--- config.mk ---
export PLATFORM = asap7
export DESIGN_NAME = arp_datagram_gen
export DESIGN_NICKNAME = d
export VERILOG_FILES = /design/src/rtl/arp_pkg.sv /design/src/rtl/arp_byte_sel.sv /design/src/rtl/arp_datagram_gen.sv
export SDC_FILE = /design/constraint.sdc
export NUM_CORES = 1
export LEC_CHECK = 0
export ABC_CLOCK_PERIOD_IN_PS = 800
export BUFFER_PORTS_ARGS = -buffer_cell BUFx4_ASAP7_75t_R
export CAP_MARGIN = 30
export CORE_UTILIZATION = 61
export CORNER = BC
export DETAILED_ROUTE_END_ITERATION = 12
export PLACE_DENSITY = 0.86
export SYNTH_ARGS = -nofsm -noshare
export SYNTH_HDL_FRONTEND = slang
export SYNTH_SLANG_ARGS = --single-unit
--- constraint.sdc ---
# times in ps, capacitances in fF
create_clock -name s_axis_aclk -period 800 [get_ports s_axis_aclk]
set_clock_uncertainty 15 [all_clocks]
set_input_delay 80 -clock s_axis_aclk [delete_from_list [all_inputs] [get_ports s_axis_aclk]]
set_output_delay 80 -clock s_axis_aclk [all_outputs]
set_load 0.5 [all_outputs]
--- src/rtl/arp_pkg.sv ---
// ARP payload generator: shared constants, state encoding and latched-field record.
package arp_pkg;

    localparam logic [15:0] ARP_OP_REQUEST  = 16'h0001;
    localparam logic [15:0] ARP_OP_REPLY    = 16'h0002;
    localparam logic [7:0]  ARP_HLEN        = 8'd6;
    localparam logic [7:0]  ARP_PLEN        = 8'd4;
    localparam int unsigned ARP_LEN         = 28;
    localparam int unsigned ETH_MIN_PAYLOAD = 46;

    typedef enum logic {
        IDLE,
        SEND
    } state_t;

    // Field order matches wire order after the fixed HTYPE/PTYPE/HLEN/PLEN header.
    typedef struct packed {
        logic [15:0] oper;
        logic [47:0] sha;
        logic [31:0] spa;
        logic [47:0] tha;
        logic [31:0] tpa;
    } arp_fields_t;

endpackage

--- src/rtl/arp_byte_sel.sv ---
// Maps a payload byte index to the corresponding ARP payload byte (big-endian fields).
// Indices at or beyond the 28-byte ARP body return 8'h00, which also covers pad bytes.
module arp_byte_sel
    import arp_pkg::*;
#(
    parameter logic [15:0] HW_TYPE    = 16'h0001,
    parameter logic [15:0] PROTO_TYPE = 16'h0800
) (
    input  logic [5:0]  byte_idx,
    input  arp_fields_t fields,
    output logic [7:0]  byte_out
);

    logic [ARP_LEN*8-1:0] payload;
    int unsigned          pos;

    // Flatten the payload MSB-first and pick the requested byte.
    always_comb begin
        payload  = {HW_TYPE, PROTO_TYPE, ARP_HLEN, ARP_PLEN, fields};
        pos      = 0;
        byte_out = '0;
        if (byte_idx < 6'(ARP_LEN)) begin
            pos      = ARP_LEN - 1 - 32'(byte_idx);
            byte_out = payload[pos*8 +: 8];
        end
    end

endmodule

--- src/rtl/arp_datagram_gen.sv ---
// ARP payload generator on a DATA_BYTES-wide AXI-Stream master, with passthrough mode.
// Optional feature macro ARP_PAD_EN: pads the frame with zeros to the 46-byte Ethernet minimum.
module arp_datagram_gen
    import arp_pkg::*;
#(
    parameter int unsigned DATA_BYTES = 1,
    parameter logic [15:0] HW_TYPE    = 16'h0001,
    parameter logic [15:0] PROTO_TYPE = 16'h0800
) (
    input  logic                    s_axis_aclk,
    input  logic                    s_axis_areset,
    input  logic                    arp_enable,
    input  logic                    arp_start,
    input  logic [15:0]             arp_opcode,
    input  logic [47:0]             arp_srcMac,
    input  logic [31:0]             arp_srcIP,
    input  logic [47:0]             arp_destMac,
    input  logic [31:0]             arp_destIP,
    output logic                    busy,
    input  logic [8*DATA_BYTES-1:0] s_axis_tdata,
    input  logic [DATA_BYTES-1:0]   s_axis_tkeep,
    input  logic                    s_axis_tlast,
    input  logic                    s_axis_tuser,
    input  logic                    s_axis_tvalid,
    output logic                    s_axis_tready,
    output logic [8*DATA_BYTES-1:0] m_axis_tdata,
    output logic [DATA_BYTES-1:0]   m_axis_tkeep,
    output logic                    m_axis_tlast,
    output logic                    m_axis_tuser,
    output logic                    m_axis_tvalid,
    input  logic                    m_axis_tready
);

`ifdef ARP_PAD_EN
    localparam int unsigned LEN = ETH_MIN_PAYLOAD;
`else
    localparam int unsigned LEN = ARP_LEN;
`endif
    localparam logic [6:0] LEN7 = 7'(LEN);
    localparam logic [6:0] DB7  = 7'(DATA_BYTES);

    state_t                  state_q, state_d;
    logic                    mode_q, tuser_q;
    logic [5:0]              idx_q, idx_d;
    arp_fields_t             fields_q, fields_d;
    logic                    load, finish, user_d, last_d;
    logic [6:0]              idx_ext, remain;
    logic [DATA_BYTES-1:0]   keep_d;
    logic [8*DATA_BYTES-1:0] beat_d;
    logic [8*DATA_BYTES-1:0] m_tdata_q;
    logic [DATA_BYTES-1:0]   m_tkeep_q;
    logic                    m_tvalid_q, m_tlast_q, m_tuser_q;
    logic                    trigger, accept;

    assign trigger = (state_q == IDLE) && arp_enable &&
                     (arp_start || (s_axis_tuser && !tuser_q));
    assign accept  = m_tvalid_q && m_axis_tready;
    assign busy    = (state_q == SEND);

    // The next beat is built from the post-edge index/fields so that a beat is
    // registered on the same edge that accepts the previous one (no bubbles).
    for (genvar k = 0; k < DATA_BYTES; k++) begin : g_lane
        logic [5:0] lane_idx;
        assign lane_idx = idx_d + 6'(k);
        arp_byte_sel #(
            .HW_TYPE   (HW_TYPE),
            .PROTO_TYPE(PROTO_TYPE)
        ) u_byte_sel (
            .byte_idx(lane_idx),
            .fields  (fields_d),
            .byte_out(beat_d[8*k +: 8])
        );
    end

    // State, mode, field latch and output beat registers.
    always_ff @(posedge s_axis_aclk or posedge s_axis_areset) begin
        if (s_axis_areset) begin
            state_q    <= IDLE;
            mode_q     <= 1'b0;
            tuser_q    <= 1'b0;
            idx_q      <= '0;
            fields_q   <= '0;
            m_tdata_q  <= '0;
            m_tkeep_q  <= '0;
            m_tvalid_q <= 1'b0;
            m_tlast_q  <= 1'b0;
            m_tuser_q  <= 1'b0;
        end else begin
            state_q  <= state_d;
            idx_q    <= idx_d;
            fields_q <= fields_d;
            tuser_q  <= s_axis_tuser;
            if (state_q == IDLE) begin
                mode_q <= arp_enable;
            end
            if (load) begin
                m_tdata_q  <= beat_d;
                m_tkeep_q  <= keep_d;
                m_tlast_q  <= last_d;
                m_tuser_q  <= user_d;
                m_tvalid_q <= 1'b1;
            end else if (finish) begin
                m_tdata_q  <= '0;
                m_tkeep_q  <= '0;
                m_tlast_q  <= 1'b0;
                m_tuser_q  <= 1'b0;
                m_tvalid_q <= 1'b0;
            end
        end
    end

    // Next-state, field capture and next-beat geometry (tlast / tkeep).
    always_comb begin
        state_d  = state_q;
        idx_d    = idx_q;
        fields_d = fields_q;
        load     = 1'b0;
        finish   = 1'b0;
        user_d   = 1'b0;
        case (state_q)
            IDLE: begin
                if (trigger) begin
                    state_d       = SEND;
                    idx_d         = '0;
                    load          = 1'b1;
                    user_d        = 1'b1;
                    fields_d.oper = arp_opcode;
                    fields_d.sha  = arp_srcMac;
                    fields_d.spa  = arp_srcIP;
                    fields_d.tha  = (arp_opcode == ARP_OP_REQUEST) ? '0 : arp_destMac;
                    fields_d.tpa  = arp_destIP;
                end
            end
            SEND: begin
                if (accept) begin
                    if (m_tlast_q) begin
                        state_d = IDLE;
                        finish  = 1'b1;
                    end else begin
                        idx_d = idx_q + 6'(DATA_BYTES);
                        load  = 1'b1;
                    end
                end
            end
            default: state_d = IDLE;
        endcase
        idx_ext = {1'b0, idx_d};
        remain  = LEN7 - idx_ext;
        last_d  = (idx_ext + DB7) >= LEN7;
        keep_d  = '1;
        for (int unsigned k = 0; k < DATA_BYTES; k++) begin
            keep_d[k] = !last_d || (7'(k) < remain);
        end
    end

    // Output mux: registered generator beats or combinational passthrough.
    always_comb begin
        if (mode_q) begin
            m_axis_tdata  = m_tdata_q;
            m_axis_tkeep  = m_tkeep_q;
            m_axis_tlast  = m_tlast_q;
            m_axis_tuser  = m_tuser_q;
            m_axis_tvalid = m_tvalid_q;
            s_axis_tready = (state_q == IDLE);
        end else begin
            m_axis_tdata  = s_axis_tdata;
            m_axis_tkeep  = s_axis_tkeep;
            m_axis_tlast  = s_axis_tlast;
            m_axis_tuser  = s_axis_tuser;
            m_axis_tvalid = s_axis_tvalid;
            s_axis_tready = m_axis_tready;
        end
    end

endmodule

==> results of run 1 <==
power groups by stage:
| stage | Sequential, mW | Combinational (mW) | Clock (mW) |
|---|---|---|---|
| floorplan | 0.705 | 0.805 | 0 |
| global placement | 0.711 | 0.926 | 0 |
| detailed placement | 0.714 | 0.933 | 0 |
| CTS | 0.705 | 0.939 | 0.299 |
| global route | 0.712 | 0.983 | 0.309 |
| finish | 0.705 | 0.956 | 0.300 |
Yosys cell counts:
master	count	area, µm²
INVx1	65	2.84
AND2x4	3	0.437
AND4x1	5	0.510
AO221x1	30	4.37
OR3x2	1	0.102
OA211x2	10	1.17
AND4x2	1	0.117
AND5x2	1	0.292
OR4x1	5	0.510
OR2x2	21	1.84
NAND2x1	9	0.787
BUFx3	12	1.05
OA22x2	3	0.437
AND3x1	13	1.14
AND5x1	1	0.117
XNOR2x1	2	0.350
DFFASRHQNx1	197	74.7
OR5x1	7	0.816
AO22x1	60	7.87
NAND2x2	1	0.146
BUFx6f	4	0.583
AO32x1	30	3.50
OAI21x1	4	0.467
BUFx2	49	3.57
TIEHIx1	1	0.0437
AOI21x1	1	0.117
AO222x2	9	1.57
INVx2	1	0.0583
AND2x2	23	2.01
INVx3	1	0.0729
AO21x1	174	15.2
NOR2x1	146	12.8
BUFx4f	3	0.350
OR3x1	10	0.875
OA21x2	17	1.74
critical path, stage by stage (launching register included):
cell         delay, ps
DFFASRHQNx1         57
INVx1               17
OR4x1               39
OA22x2              26
BUFx3               32
INVx2               64
AND4x2              71
AO32x1              27
AO221x1             15
AO221x1             21
OA22x2              17
kinds of logic (layout without fill, tap and decap cells):
kind of cell    count (synthesis)  count (layout)
compound gates                338             338
xor+xnor                        2               2
buf+inv                       135             311
flops                         197             197
other cells                     1             197
simple gates                  247             247
metal layers:
layer,wire (µm),vias to the layer above,global-route usage
M7,0,-,0
M6,0,0,0
M5,147,0,0.0392
M4,584,172,0.0560
M3,1750,1149,0.284
M2,1050,5832,0.319
M1,-,3783,-
final cells by class:
class,count,area [µm²],area share
Inverter,67,3.00,0.0169
Tap cell,112,3.27,0.0184
Sequential cell,197,74.7,0.420
Tie cell,197,8.62,0.0485
Clock buffer,17,3.37,0.0189
Multi-Input combinational cell,587,59.3,0.334
Clock inverter,15,3.53,0.0199
Timing Repair Buffer,212,22.0,0.124
how the worst max path moves through the flow:
stage,depth (start not counted),slack [ps],end
after floorplan,1,333,busy
after global placement,11,335,m_tdata_q[7]
after detailed placement,11,328,m_tdata_q[7]
after CTS,10,364,m_tdata_q[7]
after global routing,10,339,m_tdata_q[7]
final,10,343,m_tdata_q[2]
per-stage QoR:
step / std cells / utilization / hold WS [ps]
floorplan: 1116 / - / 28.3
CTS: 1404 / 0.772 / 3.40
global placement: 1371 / 0.741 / 31.2
detailed placement: 1372 / 0.742 / 31.2
global route: 1404 / 0.772 / 0.518
finish: 1404 / 0.772 / 3.26
==> results_dict.tcl, run 1 <==
set metrics [dict create \
    start_kind "flip-flop" \
    power_leakage_nw 81.5 \
    cts_buffer_depth 2 \
    die_h_um 17.3 \
    synth_comb_area_leader "compound AO/OA/AOI/OAI gates" \
    wl_mm 3.52 \
    rr_worst_depth 10 \
    layout.nets 1472 \
    start_util 0.619 \
    io_pins 207 \
    fillerInstances 1066 \
    outcome "complete, no violations" \
    hpwl_mm 2.58 \
    swShare 0.371 \
    syn_avg_cell_area_um2 0.155 \
    cts_tree "built" \
    r2r_setup_slack_ps 343 \
    hold_buffers 0 \
    cts_resized 0 \
    arrival_ps 490 \
    min_to "tuser_q" \
    crit_type "reg2reg" \
    synth-seq-cells 197 \
    cts_num_sinks 197 \
    io_buffers 206 \
    grtUsageTotal 0.141 \
    layout-drive-gt1-share 0.261 \
    ys_warn_count 1 \
    setup_ws_ps 343 \
    sequentialPowerShare 0.359 \
    grt_first_pass_wirelength_mm 5.33 \
    insertion_delay_ps 66 \
    syn_inst 920 \
    drt_iter0_markers 468 \
    top_register "fields_q" \
    grt_pass1_vias 9786 \
    rsz0062_at_grt "false" \
    ant_nets 0 \
    drc_errors 0 \
    maxCapViolCount 0 \
    r2r_end "m_tdata_q[2]" \
    p_switching_mw 0.728 \
    intPower_mw 1.23 \
    clkTransAtPathRegs_ps 16 \
    synthToLayoutAreaGrowth_pct 24.7 \
    most-common-layout-cells "BUFx4, DFFASRHQNx1, TIEHIx1" \
    synth-seq-area-share 0.524 \
    setup_tns_ps 0 \
    post-cts-setup-buffer-count 0 \
    core_area_um2 230 \
    yosysUniqueCellTypes 35 \
    cp_max_fo 42 \
    critPathRequiredTime_ps 833 \
    synth_xor_area_frac 0.00245 \
    period_minus_slack_ps 457 \
    synth-compound-area-share 0.256 \
    crit_start "m_tlast_q" \
    placed_cell_area_um2 171 \
    holdPathStages 1 \
    vias_per_cell 7.79 \
    num_vias 10900 \
    finalPower_mw 1.96 \
    reg_top3 "fields_q x176, m_tdata_q x8, idx_q x6" \
    min_period_over_period 0.571 \
    die_x_um 17.3 \
    reg2reg_from "m_tlast_q" \
    p_comb_frac 0.488 \
    gp_congestion 0.616 \
    endpoint_kind "flip-flop" \
    first_pass_iters 4 \
    largest_reg_flops 176 \
    finalHoldViolations 0 \
    final_common_cell "BUFx4" \
    post_drt_wl_per_cell_um 2.51 \
    synth_fa_ha_area_frac 0 \
    yosys.area_share.simple 0.158 \
    h-tree-depth 4 \
    overflow 0 \
    antenna_cells 0 \
    dieArea_um2 299 \
    tightest_slew_ps 289 \
    worst_hold_path_type "in2reg" \
    power.density_nw_per_um2 11000 \
    numCtsBuffers 17 \
    fmax_mhz 2190 \
    peakVddDrop_v 0.00388 \
    netlist_area_um2 143 \
    stdcell_area_um2 178 \
    grt_max_degree 117 \
    clockRootBuffer "BUFx4" \
    setup_viol 0 \
    slew-limit-headroom 0.0957 \
    clockPowerShare 0.153 \
    rows 56 \
    hp-start "s_axis_tuser" \
    drv_slew 0 \
    post-place-ws_ps 328 \
]
Note: power is estimated with default switching activity, not from simulation.
==> inputs of run 2 (changes only) <==
--- a/config.mk
+++ b/config.mk
@@ -5,13 +5,14 @@
 export SDC_FILE = /design/constraint.sdc
 export NUM_CORES = 1
 export LEC_CHECK = 0
-export ABC_CLOCK_PERIOD_IN_PS = 800
+export ABC_AREA = 1
+export ABC_CLOCK_PERIOD_IN_PS = 455
 export BUFFER_PORTS_ARGS = -buffer_cell BUFx4_ASAP7_75t_R
 export CAP_MARGIN = 30
-export CORE_UTILIZATION = 61
+export CORE_UTILIZATION = 58
 export CORNER = BC
 export DETAILED_ROUTE_END_ITERATION = 12
-export PLACE_DENSITY = 0.86
+export PLACE_DENSITY = 0.82
 export SYNTH_ARGS = -nofsm -noshare
 export SYNTH_HDL_FRONTEND = slang
 export SYNTH_SLANG_ARGS = --single-unit
==> constraint.sdc (replaced) <==
# times in ps, capacitances in fF
create_clock -name s_axis_aclk -period 455 [get_ports s_axis_aclk]
set_clock_uncertainty 15 [all_clocks]
set_input_delay 45.5 -clock s_axis_aclk [delete_from_list [all_inputs] [get_ports s_axis_aclk]]
set_output_delay 45.5 -clock s_axis_aclk [all_outputs]
set_load 0.5 [all_outputs]
==> results_dict.tcl, run 2 <==
set metrics [dict create \
    cts_buffer_depth 2 \
    first_pass_iters 4 \
    power.density_nw_per_um2 5370 \
    layout.nets 2070 \
    netlist_area_um2 167 \
    syn_inst 1219 \
    grtUsageTotal 0.147 \
    regArea_um2 74.7 \
    fmax_mhz 2180 \
    cts_num_sinks 197 \
    fillerInstances 1254 \
    cts_tree "built" \
    post-place-ws_ps 65.9 \
    reg_top3 "fields_q x176, m_tdata_q x8, idx_q x6" \
    rsz0062_at_grt "false" \
    clkTransAtPathRegs_ps 14 \
    grt_first_pass_wirelength_mm 6.78 \
    critPathRequiredTime_ps 500 \
    sequentialPowerShare 0.446 \
    clockRootBuffer "BUFx4" \
    die_h_um 19.0 \
    cp_max_fo 89 \
    synth_top_area_cell "DFFASRHQNx1" \
    arrival_ps 504 \
    violations "setup timing" \
    synth-seq-area-share 0.446 \
    dieArea_um2 361 \
    wl_mm 4.41 \
    drc_errors 0 \
    setup_ws_ps -3.93 \
    peakVddDrop_v 0.00382 \
    crit_type "reg2reg" \
    endpoint_kind "flip-flop" \
    maxCapViolCount 0 \
    yosysMostFrequentCell "DFFASRHQNx1" \
    ys.flop_type "DFFASRHQNx1" \
    finalPower_mw 1.21 \
    overflow 0 \
    ys_warn_count 1 \
    start_kind "flip-flop" \
    vias_per_cell 6.93 \
    synth-seq-cells 197 \
    layout-drive-gt1-share 0.358 \
    synth_top_area_frac 0.446 \
    syn_avg_cell_area_um2 0.137 \
    grt_max_degree 239 \
    post-cts-setup-buffer-count 0 \
    power_leakage_nw 142 \
    antenna_cells 0 \
    io_pins 207 \
    most-common-layout-cells "BUFx2, BUFx4, DFFASRHQNx1, TIEHIx1, AO21x1" \
    slew-limit-headroom 0.236 \
    start_util 0.590 \
    io_buffers 206 \
    period_minus_slack_ps 459 \
    top_register "fields_q" \
    tightest_slew_ps 244 \
    synth_area_leaders "DFFASRHQNx1, AO21x1, NOR2x1" \
    ant_nets 0 \
    swShare 0.268 \
    die_x_um 19.0 \
    multi_input_area_um2 80.3 \
    post_drt_wl_per_cell_um 2.19 \
    drt_iter0_markers 354 \
    core_area_um2 284 \
    synthArstFlopShare 1.00 \
    p_comb_frac 0.131 \
    rows 62 \
    setup_viol 5 \
    drv_slew 0 \
    insertion_delay_ps 66 \
    synth_commonest_cells "DFFASRHQNx1, AO21x1, NOR2x1, INVx1, NAND2x1" \
    largest_reg_flops 176 \
    grt_pass1_vias 12800 \
    yosysUniqueCellTypes 30 \
    h-tree-depth 4 \
    post-route-util 0.792 \
    clockPowerShare 0.423 \
    synthToLayoutAreaGrowth_pct 34.3 \
    p_switching_mw 0.323 \
    finalHoldViolations 0 \
    worst_hold_path_type "in2async" \
    intPower_mw 0.884 \
    min_period_over_period 1.01 \
    final_common_cell "BUFx2" \
    outcome "finished, violations left" \
    num_vias 14000 \
    gp_congestion 0.604 \
    numCtsBuffers 17 \
    hpwl_mm 2.88 \
]
run 2: cells by family (layout without fill, tap and decap cells):
group           count (synthesis)  in the layout  synth area share
compound gates                388            388             0.245
xor+xnor                        1              1          0.000958
buf+inv                       225            700            0.0753
flops                         197            197             0.446
other cells                     1            197          0.000261
simple gates                  407            407             0.233
run 2: power groups by stage:
stage / combinational (mW) / clock (mW) / sequential (mW)
floorplan: 0.0323 / 0 / 0.567
global placement: 0.100 / 0 / 0.552
detailed placement: 0.100 / 0 / 0.552
CTS: 0.154 / 0.510 / 0.539
global route: 0.165 / 0.525 / 0.538
finish: 0.159 / 0.510 / 0.538
run 2: path summary, 6_finish.rpt:
check | startpoint | cells after the start | slack [ps] | endpoint
worst max register to register | busy | 14 | -4 | m_tdata_q[4]
worst min-delay path | s_axis_areset | 3 | 2 | fields_q[20]
max in group asynchronous | s_axis_areset | 4 | 305 | fields_q[120]
worst max-delay path | busy | 14 | -4 | m_tdata_q[4]
worst min register to register | fields_q[77] | 1 | 22 | fields_q[77]
min in group s_axis_aclk | arp_destMac[1] | 4 | 3 | fields_q[33]
run 2: per-stage QoR:
step	hold slack, ps	instances	setup TNS (ps)	area (µm²)
after floorplan	20.5	1415	0	176
after global placement	21.7	1688	0	197
after detailed placement	22.0	1688	0	197
after CTS	0.0101	2007	0	223
after global routing	0.685	2014	0	225
final	2.05	2014	-11.4	225
run 2: layout make-up:
cell class	instances	share of cell area
Inverter	149	0.0297
Timing Repair Buffer	519	0.203
Clock inverter	11	0.00668
Sequential cell	197	0.332
Clock buffer	21	0.0172
Tap cell	124	0.0161
Tie cell	197	0.0383
Multi-Input combinational cell	796	0.357
run 2: worst max-delay path, stage by stage (launching register included):
cell and delay [ps]:
DFFASRHQNx1 66, NAND2x2 28, NOR2x2 28, BUFx24 30
BUFx24 60, AND2x4 28, INVx1 6, OA21x2 17
OAI21x1 9, NAND3x1 16, NAND2x1 13, NOR3x1 13
NAND2x1 9, NOR2x1 9, OAI21x1 7
run 2: timing repair:
action                     in CTS  in global routing
hold endpoints to repair      183                  4
hold buffers                  287                  4
setup endpoints to repair       0                  9
resized for setup               0                  2
run 2: per-layer routing:
layer	track usage	wire length (µm)
M7	0	0
M6	0	0
M5	0.0355	142
M4	0.0352	605
M3	0.310	2270
M2	0.339	1400
==> inputs of run 3 (changes only) <==
--- a/config.mk
+++ b/config.mk
@@ -6,13 +6,12 @@
 export NUM_CORES = 1
 export LEC_CHECK = 0
 export ABC_AREA = 1
-export ABC_CLOCK_PERIOD_IN_PS = 455
+export ABC_CLOCK_PERIOD_IN_PS = 564
 export BUFFER_PORTS_ARGS = -buffer_cell BUFx4_ASAP7_75t_R
-export CAP_MARGIN = 30
-export CORE_UTILIZATION = 58
+export CORE_UTILIZATION = 62
 export CORNER = BC
 export DETAILED_ROUTE_END_ITERATION = 12
-export PLACE_DENSITY = 0.82
+export PLACE_DENSITY = 0.86
 export SYNTH_ARGS = -nofsm -noshare
 export SYNTH_HDL_FRONTEND = slang
 export SYNTH_SLANG_ARGS = --single-unit
==> constraint.sdc (replaced) <==
# times in ps, capacitances in fF
create_clock -name s_axis_aclk -period 564 [get_ports s_axis_aclk]
set_clock_uncertainty 15 [all_clocks]
set_input_delay 56.4 -clock s_axis_aclk [delete_from_list [all_inputs] [get_ports s_axis_aclk]]
set_output_delay 56.4 -clock s_axis_aclk [all_outputs]
set_load 0.5 [all_outputs]
==> results_dict.tcl, run 3 (synthesis gave the netlist of run 2 again) <==
set metrics [dict create \
    overflow 0 \
    r2r_setup_slack_ps 96 \
    insertion_delay_ps 66 \
    reg_top3 "fields_q x176, m_tdata_q x8, idx_q x6" \
    crit_type "reg2reg" \
    io_pins 207 \
    core_area_um2 265 \
    critPathRequiredTime_ps 597 \
    drv_slew 0 \
    top_register "fields_q" \
    die_x_um 18.4 \
    wl_mm 3.99 \
    finalHoldViolations 0 \
    hpwl_mm 2.76 \
    holdPathStages 3 \
    stdcell_area_um2 211 \
    grt_first_pass_wirelength_mm 6.18 \
    die_h_um 18.4 \
    hold_buffers 119 \
    wl_m3_mm 1.95 \
    grt_pass1_vias 11900 \
    antenna_cells 0 \
    ant_nets 0 \
    power.density_nw_per_um2 4490 \
    setup_tns_ps 0 \
    numCtsBuffers 17 \
    layout-drive-gt1-share 0.290 \
    layout.nets 1889 \
    rr_worst_depth 12 \
    cts_buffer_depth 2 \
    placed_cell_area_um2 196 \
    clkTransAtPathRegs_ps 15 \
    drc_errors 0 \
    vias_per_cell 7.08 \
    most-common-layout-cells "BUFx4, DFFASRHQNx1, TIEHIx1" \
    first_pass_iters 4 \
    num_vias 12900 \
    h-tree-depth 4 \
    largest_reg_flops 176 \
    grt_max_degree 128 \
    r2r_end "m_tdata_q[2]" \
    cp_max_fo 71 \
    start_kind "flip-flop" \
    drt_iter0_markers 292 \
    peakVddDrop_v 0.00220 \
    io_buffers 206 \
    fillerInstances 1197 \
    min_period_over_period 0.830 \
    min_to "fields_q[47]" \
    power_leakage_nw 132 \
    highest_layer "M7" \
    fmax_mhz 2140 \
    start_util 0.632 \
    rows 60 \
    arrival_ps 501 \
    slew-limit-headroom 0.199 \
    setup_viol 0 \
    dieArea_um2 340 \
    gp_congestion 0.592 \
    post_drt_wl_per_cell_um 2.18 \
    period_minus_slack_ps 468 \
    post-route-util 0.795 \
    synthToLayoutAreaGrowth_pct 25.9 \
    clockRootBuffer "BUFx4" \
    rsz0062_at_grt "false" \
    final_common_cell "BUFx4" \
    cts_resized 0 \
    cts_tree "built" \
    worst_hold_path_type "in2reg" \
    maxCapViolCount 0 \
    hp-start "arp_destMac[15]" \
    m2_length_mm 1.29 \
    endpoint_kind "flip-flop" \
    wl_m4_um 599 \
    reg2reg_from "busy" \
    cts_num_sinks 197 \
    post-cts-setup-buffer-count 0 \
    outcome "complete, no violations" \
    tightest_slew_ps 256 \
    grtUsageTotal 0.141 \
]
## run 3: cell types whose count changed in the layout (fill, tap and decap cells not counted), sizes merged
cell | before | now
BUF | 540 | 356
CKINVDC | 2 | 4
## run 3: layout make-up
| class | instances | area [µm²] | share of cell area |
|---|---|---|---|
| multi-input cells | 796 | 80.2 | 0.380 |
| flip-flops and latches | 197 | 74.7 | 0.354 |
| repair buffers | 338 | 31.4 | 0.149 |
| tie cells | 197 | 8.62 | 0.0409 |
| inverters | 149 | 6.68 | 0.0317 |
| clock buffers | 18 | 3.54 | 0.0168 |
| well taps | 120 | 3.50 | 0.0166 |
| clock inverters | 13 | 2.23 | 0.0106 |
## run 3: where the power goes
group	switching (mW)	internal [mW]
Combinational	0.0443	0.0565
Sequential	0.0000863	0.434
Clock	0.216	0.194
## run 3: worst max-delay path by stage
stage | depth (start not counted) | slack (ps) | end | startpoint
2_1_floorplan | 1 | 120 | busy | s_axis_areset
3_3_place_gp | 14 | 123 | m_tdata_q[4] | s_axis_tuser
3_5_place_dp | 12 | 114 | m_tdata_q[2] | s_axis_tuser
4_1_cts | 11 | 115 | m_tdata_q[2] | busy
5_1_grt | 12 | 96 | m_tdata_q[2] | busy
6_report | 12 | 96 | m_tdata_q[2] | busy
## run 3: worst max-delay path, cell delays in order (launching register included)
cell and delay [ps]:
DFFASRHQNx1 66, NAND2x2 27, NOR2x2 22, BUFx6f 27
BUFx16f 41, INVx2 66, BUFx3 47, AOI22x1 21
NOR3x1 15, NOR3x1 17, NAND3x1 13, NOR2x1 11
OAI21x1 10
## run 3: per-layer routing
metal,vias up,track usage
M7,-,0
M6,2,0
M5,4,0.0391
M4,135,0.0413
M3,1161,0.279
M2,6938,0.337
M1,4703,-
## run 3: through the flow
| step | power, mW | std cells | hold slack [ps] | worst slack [ps] |
|---|---|---|---|---|
| after floorplan | 0.483 | 1415 | 21.0 | 120 |
| after global placement | 0.527 | 1677 | 21.7 | 123 |
| after detailed placement | 0.527 | 1677 | 21.8 | 114 |
| after CTS | 0.946 | 1827 | 0.0336 | 115 |
| after global routing | 0.964 | 1828 | 0.274 | 96.2 |
| final | 0.946 | 1828 | 1.79 | 96.0 |
